$ cat config.mk
export PLATFORM = ihp-sg13g2
export DESIGN_NAME = feed_time_counter
export DESIGN_NICKNAME = d
export VERILOG_FILES = /design/src/rtl/feed_time_pkg.sv /design/src/rtl/feed_time_counter_bcd_mod_counter.sv /design/src/rtl/feed_time_counter.sv
export SDC_FILE = /design/constraint.sdc
export NUM_CORES = 1
export LEC_CHECK = 0
export BUFFER_PORTS_ARGS = -buffer_cell sg13g2_buf_2
export CORE_MARGIN = 25
export CORE_UTILIZATION = 45
export DETAILED_ROUTE_END_ITERATION = 10
export PLACE_DENSITY = 0.66
export SYNTH_ARGS = -nofsm -noshare
export SYNTH_HDL_FRONTEND = slang
export SYNTH_SLANG_ARGS = --single-unit
$ cat constraint.sdc
create_clock -name Clk -period 3.8 [get_ports Clk]
set_input_delay 0.19 -clock Clk [delete_from_list [all_inputs] [get_ports Clk]]
set_output_delay 0.19 -clock Clk [all_outputs]
set_load 0.005 [all_outputs]
$ cat src/rtl/feed_time_pkg.sv
// Shared types, reset constants and BCD validation rules for the feeder
// time-of-day counter.
package feed_time_pkg;

   typedef logic [3:0] bcd_t;

   typedef struct packed {
      bcd_t h2;
      bcd_t h1;
      bcd_t m2;
      bcd_t m1;
      bcd_t s2;
      bcd_t s1;
   } bcd_time_t;

   typedef struct packed {
      logic pm;
      bcd_t h2;
      bcd_t h1;
      bcd_t m2;
      bcd_t m1;
   } alarm_slot_t;

   localparam bcd_t DIGIT_MAX = 4'd9;
   localparam bcd_t TENS_MAX  = 4'd5;

   localparam bcd_time_t   RESET_TIME_24  = 24'h00_00_00;
   localparam bcd_time_t   RESET_TIME_12  = 24'h12_00_00;
   localparam alarm_slot_t RESET_ALARM_24 = 17'h0_0000;
   localparam alarm_slot_t RESET_ALARM_12 = 17'h0_1200;

   function automatic logic valid_hour(input bcd_t h2, input bcd_t h1, input int hour_mode);
      if (h1 > DIGIT_MAX)
         return 1'b0;
      // 12 h clocks have no hour zero; 24 h clocks stop at 23
      if (hour_mode == 12)
         return (h2 == 4'd0 && h1 != 4'd0) || (h2 == 4'd1 && h1 <= 4'd2);
      return (h2 <= 4'd1) || (h2 == 4'd2 && h1 <= 4'd3);
   endfunction

   function automatic logic valid_sexagesimal(input bcd_t tens, input bcd_t ones);
      return (tens <= TENS_MAX) && (ones <= DIGIT_MAX);
   endfunction

   function automatic logic valid_time(input bcd_time_t t, input int hour_mode);
      return valid_hour(t.h2, t.h1, hour_mode) &&
             valid_sexagesimal(t.m2, t.m1) &&
             valid_sexagesimal(t.s2, t.s1);
   endfunction

   function automatic logic valid_alarm(input alarm_slot_t a, input int hour_mode);
      return valid_hour(a.h2, a.h1, hour_mode) && valid_sexagesimal(a.m2, a.m1);
   endfunction

endpackage

$ cat src/rtl/feed_time_counter_bcd_mod_counter.sv
// Two-digit BCD counter wrapping at {MAX_HI,MAX_LO}; used for seconds and minutes.
module bcd_mod_counter
   import feed_time_pkg::*;
#(
   parameter int MAX_HI = 5,
   parameter int MAX_LO = 9
) (
   input  logic clk,
   input  logic rst,
   input  logic inc,
   input  logic load,
   input  bcd_t load_hi,
   input  bcd_t load_lo,
   output bcd_t hi,
   output bcd_t lo,
   output logic carry
);

   localparam bcd_t HI_TOP = 4'(MAX_HI);
   localparam bcd_t LO_TOP = 4'(MAX_LO);

   logic lo_wrap;

   assign lo_wrap = (lo == LO_TOP);
   assign carry   = inc && lo_wrap && (hi == HI_TOP);

   always_ff @(posedge clk or posedge rst) begin
      if (rst) begin
         hi <= '0;
         lo <= '0;
      end else if (load) begin
         hi <= load_hi;
         lo <= load_lo;
      end else if (inc) begin
         if (lo_wrap) begin
            lo <= '0;
            hi <= (hi == HI_TOP) ? '0 : hi + 4'd1;
         end else begin
            lo <= lo + 4'd1;
         end
      end
   end

endmodule

$ cat src/rtl/feed_time_counter.sv
// BCD time-of-day counter with one-second prescaler, 12/24 h modes,
// validated time load and programmable hh:mm alarm slots.
module feed_time_counter
   import feed_time_pkg::*;
#(
   parameter int CLK_HZ     = 50_000_000,
   parameter int NUM_ALARMS = 4,
   parameter int HOUR_MODE  = 24,
   localparam int IDX_W     = (NUM_ALARMS > 1) ? $clog2(NUM_ALARMS) : 1
) (
   input  logic                  Clk,
   input  logic                  Reset,
   input  logic                  Run,
   input  logic                  Load,
   input  logic [23:0]           LoadTime,
   input  logic                  LoadPm,
   input  logic                  AlarmSet,
   input  logic [IDX_W-1:0]      AlarmIdx,
   input  logic [16:0]           AlarmTime,
   input  logic                  AlarmEn,
   output logic [23:0]           Time,
   output logic                  Pm,
   output logic                  SecPulse,
   output logic                  DayPulse,
   output logic [NUM_ALARMS-1:0] AlarmHit,
   output logic                  LoadErr
);

   localparam int          PRE_W       = $clog2(CLK_HZ);
   localparam logic [PRE_W-1:0] PRE_TOP = PRE_W'(CLK_HZ - 1);
   localparam bit          MODE_12     = (HOUR_MODE == 12);
   localparam bcd_time_t   RESET_TIME  = MODE_12 ? RESET_TIME_12 : RESET_TIME_24;
   localparam alarm_slot_t RESET_ALARM = MODE_12 ? RESET_ALARM_12 : RESET_ALARM_24;

   if (HOUR_MODE != 24 && HOUR_MODE != 12) begin : g_bad_mode
      $error("feed_time_counter: HOUR_MODE must be 12 or 24");
   end
   if (CLK_HZ < 2) begin : g_bad_clk
      $error("feed_time_counter: CLK_HZ must be at least 2");
   end
   if (NUM_ALARMS < 1 || NUM_ALARMS > 16) begin : g_bad_alarms
      $error("feed_time_counter: NUM_ALARMS must be 1..16");
   end

   bcd_time_t        load_t;
   alarm_slot_t      alarm_in;
   alarm_slot_t      alarm_wr;
   alarm_slot_t      cur_hm;
   logic [PRE_W-1:0] presc;
   logic             load_ok;
   logic             idx_ok;
   logic             alarm_ok;
   logic             tick;
   logic             step;

   bcd_t s2, s1, m2, m1, h2, h1;
   bcd_t h2_nxt, h1_nxt;
   logic pm, pm_nxt, day_roll;
   logic sec_carry, min_carry;

   alarm_slot_t           slot [NUM_ALARMS];
   logic [NUM_ALARMS-1:0] slot_en;
   logic [NUM_ALARMS-1:0] match;

   assign load_t   = bcd_time_t'(LoadTime);
   assign alarm_in = alarm_slot_t'(AlarmTime);
   assign load_ok  = Load && valid_time(load_t, HOUR_MODE);
   assign idx_ok   = int'(AlarmIdx) < NUM_ALARMS;
   assign alarm_ok = AlarmSet && idx_ok && valid_alarm(alarm_in, HOUR_MODE);
   assign tick     = Run && (presc == PRE_TOP);
   // A valid load on the terminal-count edge swallows that second
   assign step     = tick && !load_ok;

   always_comb begin
      alarm_wr    = alarm_in;
      alarm_wr.pm = MODE_12 && alarm_in.pm;
   end

   always_ff @(posedge Clk or posedge Reset) begin
      if (Reset)
         presc <= '0;
      else if (load_ok)
         presc <= '0;
      else if (Run)
         presc <= tick ? '0 : presc + 1'b1;
   end

   bcd_mod_counter #(.MAX_HI(5), .MAX_LO(9)) u_sec (
      .clk     (Clk),
      .rst     (Reset),
      .inc     (step),
      .load    (load_ok),
      .load_hi (load_t.s2),
      .load_lo (load_t.s1),
      .hi      (s2),
      .lo      (s1),
      .carry   (sec_carry)
   );

   bcd_mod_counter #(.MAX_HI(5), .MAX_LO(9)) u_min (
      .clk     (Clk),
      .rst     (Reset),
      .inc     (sec_carry),
      .load    (load_ok),
      .load_hi (load_t.m2),
      .load_lo (load_t.m1),
      .hi      (m2),
      .lo      (m1),
      .carry   (min_carry)
   );

   always_comb begin
      h2_nxt   = h2;
      h1_nxt   = h1;
      pm_nxt   = pm;
      day_roll = 1'b0;
      if (MODE_12) begin
         // 12 -> 01 keeps the meridiem; 11 -> 12 flips it, and PM -> AM is midnight
         if (h2 == 4'd1 && h1 == 4'd2) begin
            h2_nxt = 4'd0;
            h1_nxt = 4'd1;
         end else if (h2 == 4'd1 && h1 == 4'd1) begin
            h1_nxt   = 4'd2;
            pm_nxt   = !pm;
            day_roll = pm;
         end else if (h1 == DIGIT_MAX) begin
            h2_nxt = 4'd1;
            h1_nxt = 4'd0;
         end else begin
            h1_nxt = h1 + 4'd1;
         end
      end else begin
         if (h2 == 4'd2 && h1 == 4'd3) begin
            h2_nxt   = 4'd0;
            h1_nxt   = 4'd0;
            day_roll = 1'b1;
         end else if (h1 == DIGIT_MAX) begin
            h2_nxt = h2 + 4'd1;
            h1_nxt = 4'd0;
         end else begin
            h1_nxt = h1 + 4'd1;
         end
      end
   end

   always_ff @(posedge Clk or posedge Reset) begin
      if (Reset) begin
         h2 <= RESET_TIME.h2;
         h1 <= RESET_TIME.h1;
         pm <= 1'b0;
      end else if (load_ok) begin
         h2 <= load_t.h2;
         h1 <= load_t.h1;
         pm <= MODE_12 && LoadPm;
      end else if (min_carry) begin
         h2 <= h2_nxt;
         h1 <= h1_nxt;
         pm <= pm_nxt;
      end
   end

   always_ff @(posedge Clk or posedge Reset) begin
      if (Reset) begin
         for (int i = 0; i < NUM_ALARMS; i++)
            slot[i] <= RESET_ALARM;
         slot_en <= '0;
      end else begin
         for (int i = 0; i < NUM_ALARMS; i++) begin
            if (alarm_ok && AlarmIdx == IDX_W'(i)) begin
               slot[i]    <= alarm_wr;
               slot_en[i] <= AlarmEn;
            end
         end
      end
   end

   assign cur_hm = {pm, h2, h1, m2, m1};

   // Evaluated while SecPulse is high, so only tick-driven arrivals can match
   always_comb begin
      match = '0;
      for (int i = 0; i < NUM_ALARMS; i++)
         match[i] = slot_en[i] && (slot[i] == cur_hm) && (s2 == 4'd0) && (s1 == 4'd0);
   end

   always_ff @(posedge Clk or posedge Reset) begin
      if (Reset) begin
         SecPulse <= 1'b0;
         DayPulse <= 1'b0;
         LoadErr  <= 1'b0;
         AlarmHit <= '0;
      end else begin
         SecPulse <= step;
         DayPulse <= min_carry && day_roll;
         LoadErr  <= (Load && !load_ok) || (AlarmSet && !alarm_ok);
         AlarmHit <= SecPulse ? match : '0;
      end
   end

   assign Time = {h2, h1, m2, m1, s2, s1};
   assign Pm   = pm;

endmodule

==> reports/metrics.cfg, run 1 <==
[timing]
finalSetupViolCount = 0
fmax_ghz = 0.514
finalHoldViolCount = 0
setup_ws_ps = 1850
post-route-min-period_ps = 1950
drv_fanout = 1
finalClockSkew_ps = 23.1
setup_tns_ps = 0
slew_viol_final = 0
fin_crit_sh_pct = 51.2
slew_headroom_pct = 77.3
rsz0062_at_grt = false
worst_slew_pin_slew_ps = 568

[worst_setup_path]
critPathRequiredTime_ps = 4040
cp-startpoint = presc[1]
cp-end-kind = flip-flop
timing.rr.start = presc[1]
worstRegToRegCells = 6
critPathLaunchType = flip-flop
rrSetupSlack_ps = 1850
critPathKind = reg2reg
cp.arrival_ps = 2180
crit_end = u_sec.hi[3]
r2r-end = u_sec.hi[3]
crit_fanout = 7

[synth]
yosys.area.top_type = dfrbpq_1
syn_inst = 628
avgSynthCellArea_um2 = 18.9
ys_types = 34
ys_seq_area_share_pct = 51.5
syn_area_um2 = 11900
synth_ff_type = dfrbpq_1
netlist.area_leader.share_pct = 51.5
synth.most_common_cell = dfrbpq_1
yosys_warnings = 1
synthTopCellsByArea = dfrbpq_1 (52%), mux2_1 (11%), xnor2_1 (5.6%)
synthTopCellsByCount = dfrbpq_1 (125), mux2_1 (69), xnor2_1 (46), xor2_1 (46), nor2_1 (38)
ys_ff_latch = 125
syn_nets = 678

[cells_and_area]
drive_gt1_share_pct = 17.1
layout.cells.non_filler = 779
diodes = 0
stdcell_area_um2 = 14200
area_growth_syn_to_layout_pct = 19.8
nets = 828

[clock_tree]
clk_pin_slew_worst_paths_ps = 20
cts_root_buf = buf_8
ctsResizeCount = 0
cts_tree = done
cts_setup_buffers = 0
cts_sinks = 125
ctsHoldBuffers = 8
h-tree-depth = 5
clkLatencyLatePin_ps = 370
cts_buffers = 49
cts_max_path_buffers = 3

[outcome]
violations = fanout limit
status = finished, violations left

[pwr]
sequentialPowerShare_pct = 49.2
p_switching_w = 0.000716
max-vdd-ir-drop_uv = 2050
totalPowerFinal_w = 0.00403
power_density_nw_per_um2 = 283
power_frac_clock_pct = 43.3
swShare_pct = 17.8
power_frac_comb_pct = 7.4
internal_power_w = 0.00332
p_leak_nw = 820

[global_routing]
grt_pass1_wl_um = 37400
grt_overflow = 0
grt_max_degree = 17
antenna_found_initial = 0
grt_pass1_vias = 5248
gr-usage-all-layers_pct = 7.30

[placement]
placed_cell_area_um2 = 12500
post-place-ws_ps = 1800
place_inst = 716
place_congestion = 0.550
io_buffer_count = 78
dp_hpwl_um = 18600

[min_path]
hp-class = in2reg

[floorplanning]
row_count = 42
initial_utilization_pct = 46.3
chipWidth_um = 212
design.core.area_um2 = 25700
io_pins = 82
fp.dieH_um = 212
dieArea_um2 = 45200
taps = 0

[drt]
wl_um = 24400
vias_per_cell = 6.40
wl_per_cell_um = 31.3
first_pass_iters = 4
drt_iter0_markers = 258
vias = 4989
route.detailed.drc = 0
ant_nets = 0

[run]
maxCapViolations = 0

-- flip-flops by register name, indices dropped and copies added (netlist names) --
signal    count
presc        26
u_sec.hi      4
u_min.hi      4
u_sec.lo      4
AlarmHit      4
u_min.lo      4
SecPulse      1
slot_en       4
h1            4
h2            4
LoadErr       1
DayPulse      1
slot         64
-- worst min path at each step --
stage                      start          end  slack [ps]  cells after the start
detailed placement       slot[7]      slot[7]         270                      1
floorplan             slot_en[0]  AlarmHit[0]         260                      2
global route        LoadTime[21]        h2[1]           7                      3
CTS                  LoadTime[3]  u_sec.lo[3]           1                      3
global placement        slot[15]     slot[15]         270                      1
finish              LoadTime[12]  u_min.hi[0]          20                      3
-- through the flow --
step | utilization, % | hold WS (ps)
after floorplan | - | 263
final | 55.4 | 21.2
after global placement | 48.8 | 273
after CTS | 55.2 | 1.06
after global routing | 55.4 | 6.76
after detailed placement | 48.8 | 273
-- area by class of cell --
type,count,area (um2)
Multi-Input combinational cell,432,5160
Fill cell,1324,11400
Inverter,25,136
Sequential cell,125,6120
Clock inverter,3,16.3
Timing Repair Buffer,144,1290
Clock buffer,49,1500
Tie cell,1,7.26
-- placed cells by master, fill, tap and decap left out, drive strengths merged, types with 10 or more instances in the layout --
master	netlist	layout
xnor2	46	46
and2	15	15
nand2	31	31
inv	25	28
nand3	20	20
a21oi	18	18
nor2b	14	14
nand2b	10	10
nor4	16	16
buf	45	182
nor2	40	40
o21ai	28	28
nand4	27	27
xor2	46	46
dlygate4sd3	0	11
nor3	14	14
mux2	69	69
dfrbpq	125	125
-- worst max-delay path: stages (launching register included) --
cell and delay, ps:
dfrbpq_1 210, nand4_1 400, nor2_2 260, nand4_1 470, nor4_1 300, xnor2_1 140
nor2_1 50
-- layer usage --
layer,vias to the layer above,GRT usage (%),wire (um)
Metal1,2551,-,-
Metal2,2333,17.2,12400
Metal3,97,12.3,11300
Metal4,8,0.233,512
Metal5,-,0,98
-- kinds of logic (layout without fill, tap and decap cells) --
family	Yosys count	after routing	synth area share, %
other	1	1	0.0611
AO/OA/AOI/OAI	58	58	4.73
AND/OR/NAND/NOR	213	213	16.9
flip-flops	125	125	51.5
multiplexers	69	69	10.5
buffers and inverters	70	221	4.95
XOR/XNOR	92	92	11.2
-- power by group through the flow --
stage                     sequential (W)  clock (W)  combinational (W)
after floorplan                  0.00198          0           0.000213
after global routing             0.00200    0.00182           0.000335
final                            0.00199    0.00175           0.000300
after global placement           0.00200          0           0.000283
after CTS                        0.00199    0.00175           0.000300
after detailed placement         0.00200          0           0.000292
Power figures use the tool's default switching activity.
==> run 2, diff against run 1 <==
Settings changed: PLACE_DENSITY 0.66 to 0.68.
Clock period 3.8 ns to 1.6 ns, I/O delays scaled along.
==> run 2 against run 1 <==
Compared with the run above:
- the run still ends with fanout limit unresolved
- critical path depth up 1
- clock power increased by 140%
- register-to-register slack got worse by 1800 ps
- final cell count increased by 6.7%
- sequential power grew 140%
- setup slack lost 1800 ps
- worst hold slack lost 4.9 ps
- global-route usage is 0.34 points higher
- count of clock-buffer cells in the layout did not move
- wire length increased by 5.8%
- critical endpoint is now h1[0]
- largest power group unchanged
==> reports/metrics.cfg, run 2 (synthesis results as in run 1) <==
[timing]
rsz0062_at_grt = true  ; was false
slew_headroom_pct = 86.6  ; was 77.3%
whs_ps = 16.4  ; was 21.2 ps
fin_crit_sh_pct = 95.6  ; was 51.2%
slew_viol_final = 0  ; unchanged
worst_slew_pin_slew_ps = 336  ; was 568 ps
finalSetupViolCount = 0  ; unchanged
finalHoldViolCount = 0  ; unchanged
fmax_ghz = 0.654  ; was 0.514 GHz
drv_fanout = 1  ; unchanged
finalClockSkew_ps = 6.27  ; was 23.1 ps
post-route-min-period_ps = 1530  ; was 1950 ps

[placement]
place_inst = 740  ; was 716
place_congestion = 0.552  ; was 0.550
io_buffer_count = 78  ; unchanged
dp_hpwl_um = 19200  ; was 18600 um

[global_routing]
grt_pass1_vias = 5461  ; was 5248
gr-usage-all-layers_pct = 7.64  ; was 7.30%
antenna_found_initial = 0  ; unchanged
grt_util_metal3_pct = 12.8  ; was 12.3%
use_metal4_pct = 0.0875  ; was 0.233%
grt_use_metal2_pct = 18.3  ; was 17.2%
grt_overflow = 0  ; unchanged
grt_busiest_layer = Metal2  ; unchanged
grt_pass1_wl_um = 39300  ; was 37400 um
grt_max_degree = 17  ; unchanged

[cells_and_area]
area_growth_syn_to_layout_pct = 26.0  ; was 19.8%
fillers = 1276  ; was 1324
largest_registers = slot (64), presc (26)  ; unchanged
largest_register_ffs = 64  ; unchanged
nets = 880  ; was 828
layout.cells.non_filler = 831  ; was 779
drive_gt1_share_pct = 18.3  ; was 17.1%
final_cell_mix = dfrbpq_1 (125), buf_2 (86), mux2_1 (69), buf_1 (65)  ; was dfrbpq_1 (125), buf_2 (78), mux2_1 (69), buf_1 (55)
largest_register = slot  ; unchanged
fin_util_pct = 58.3  ; was 55.4%
final_common_cell = dfrbpq_1  ; unchanged
diodes = 0  ; unchanged

[floorplanning]
dieArea_um2 = 45200  ; unchanged
io_pins = 82  ; unchanged
fp.dieH_um = 212  ; unchanged
design.core.area_um2 = 25700  ; unchanged
taps = 0  ; unchanged
chipWidth_um = 212  ; unchanged
initial_utilization_pct = 46.3  ; unchanged
row_count = 42  ; unchanged

[min_path]
hold_depth = 3  ; unchanged
min_from = AlarmIdx[0]  ; was LoadTime[12]
hp-class = in2reg  ; unchanged
min_to = slot_en[2]  ; was u_min.hi[0]

[worst_setup_path]
crit_cells = 7  ; was 6
cp_slowest_cell = and4_1  ; was nand4_1
cp-startpoint = presc[7]  ; was presc[1]
cp.arrival_ps = 1740  ; was 2180 ps
timing.rr.start = presc[7]  ; was presc[1]
rrSetupSlack_ps = 70  ; was 1850 ps
worstPathCellList = nor4_1 -> and2_1 -> and4_1 -> buf_1 -> nand2_1 -> xor2_1 -> o21ai_1  ; was nand4_1 -> nor2_2 -> nand4_1 -> nor4_1 -> xnor2_1 -> nor2_1
cp_num_buf_inv = 1  ; was 0
critPathLaunchType = flip-flop  ; unchanged
cp-end-kind = flip-flop  ; unchanged
critPathMaxStageDelay_ps = 250  ; was 470 ps
path_delay_family = simple AND/OR/NAND/NOR gates  ; unchanged
r2r-end = h1[0]  ; was u_sec.hi[3]
worstRegToRegCells = 7  ; was 6
crit_fanout = 6  ; was 7
critPathKind = reg2reg  ; unchanged
critPathRequiredTime_ps = 1810  ; was 4040 ps

[drt]
ant_nets = 0  ; unchanged
vias = 5292  ; was 4989
wl_metal4_um = 784  ; was 512 um
wl_metal3_um = 12000  ; was 11300 um
wl_per_cell_um = 31.0  ; was 31.3 um
first_pass_iters = 5  ; was 4
wl_um = 25800  ; was 24400 um
route.detailed.drc = 0  ; unchanged
vias_per_cell = 6.37  ; was 6.40
drt_iter0_markers = 365  ; was 258
wl_metal2_um = 12900  ; was 12400 um

[pwr]
totalPowerFinal_w = 0.00965  ; was 0.00403 W
max-vdd-ir-drop_uv = 7200  ; was 2050 uV
p_leak_nw = 787  ; was 820 nW
power_density_nw_per_um2 = 645  ; was 283 nW/um2

[clock_tree]
cts_root_buf = buf_8  ; unchanged
cts_tree = done  ; unchanged
cts_buffers = 49  ; unchanged
cts_sinks = 125  ; unchanged
h-tree-depth = 5  ; unchanged
cts_max_path_buffers = 3  ; unchanged
clkLatencyLatePin_ps = 370  ; about the same
clk_pin_slew_worst_paths_ps = 20  ; about the same

[run]
maxCapViolations = 0  ; unchanged

[outcome]
status = finished, violations left  ; unchanged
violations = fanout limit  ; unchanged

-- run 2: cell types whose count changed in the layout (fill, tap and decap cells not counted), sizes merged --
cell | before | now
buf | 182 | 208
dlygate4sd3 | 11 | 37
-- run 2: final cells by class --
| cell class | instances | area (um2) | area share, % |
|---|---|---|---|
| clock buffer | 49 | 1500 | 10.0 |
| inverter | 25 | 138 | 0.921 |
| clock inverter | 3 | 16.3 | 0.109 |
| sequential | 125 | 6120 | 40.9 |
| timing repair buffer | 196 | 2010 | 13.4 |
| tie | 1 | 7.26 | 0.0485 |
| multi-input combinational | 432 | 5170 | 34.5 |
-- run 2: how the worst max path moves through the flow --
stage / endpoint
2_1_floorplan: AlarmHit[0]
3_3_place_gp: presc[25]
3_5_place_dp: presc[25]
4_1_cts: presc[25]
5_1_grt: slot[39]
6_report: h1[0]
-- run 2: timing repair --
item	in CTS	in global routing
hold endpoints to repair	80	0
hold buffers	37	0
setup endpoints to repair	0	23
resized for setup	0	2
setup buffers	0	2
-- run 2: layer usage --
layer | up-vias | part of all wire, %
Metal5 | - | 0.093
Metal4 | 4 | 3.0
Metal3 | 136 | 47
Metal2 | 2471 | 50
Metal1 | 2681 | -
-- run 2: worst reg2reg max path, delay by kind of cell, from the launching register on --
kind / cells / stage delay, ps
AO/OA/AOI/OAI: 1 / 130
XOR/XNOR: 1 / 120
buffers and inverters: 1 / 140
flip-flops: 1 / 230
AND/OR/NAND/NOR: 4 / 760
-- run 2: where the power goes --
group / switching [W] / internal [W]
registers: 0.000149 / 0.00456
clock network: 0.00119 / 0.00296
logic: 0.000392 / 0.000401
total: 0.00173 / 0.00792
-- run 2: through the flow --
step / setup TNS (ps) / cell area, um2 / setup slack, ps
2_1_floorplan: 0 / 11900 / 216
3_3_place_gp: 0 / 12800 / 130
3_5_place_dp: 0 / 12800 / 32.5
4_1_cts: 0 / 14900 / 26.0
5_1_grt: -187 / 15000 / -23.9
6_report: 0 / 15000 / 70.8
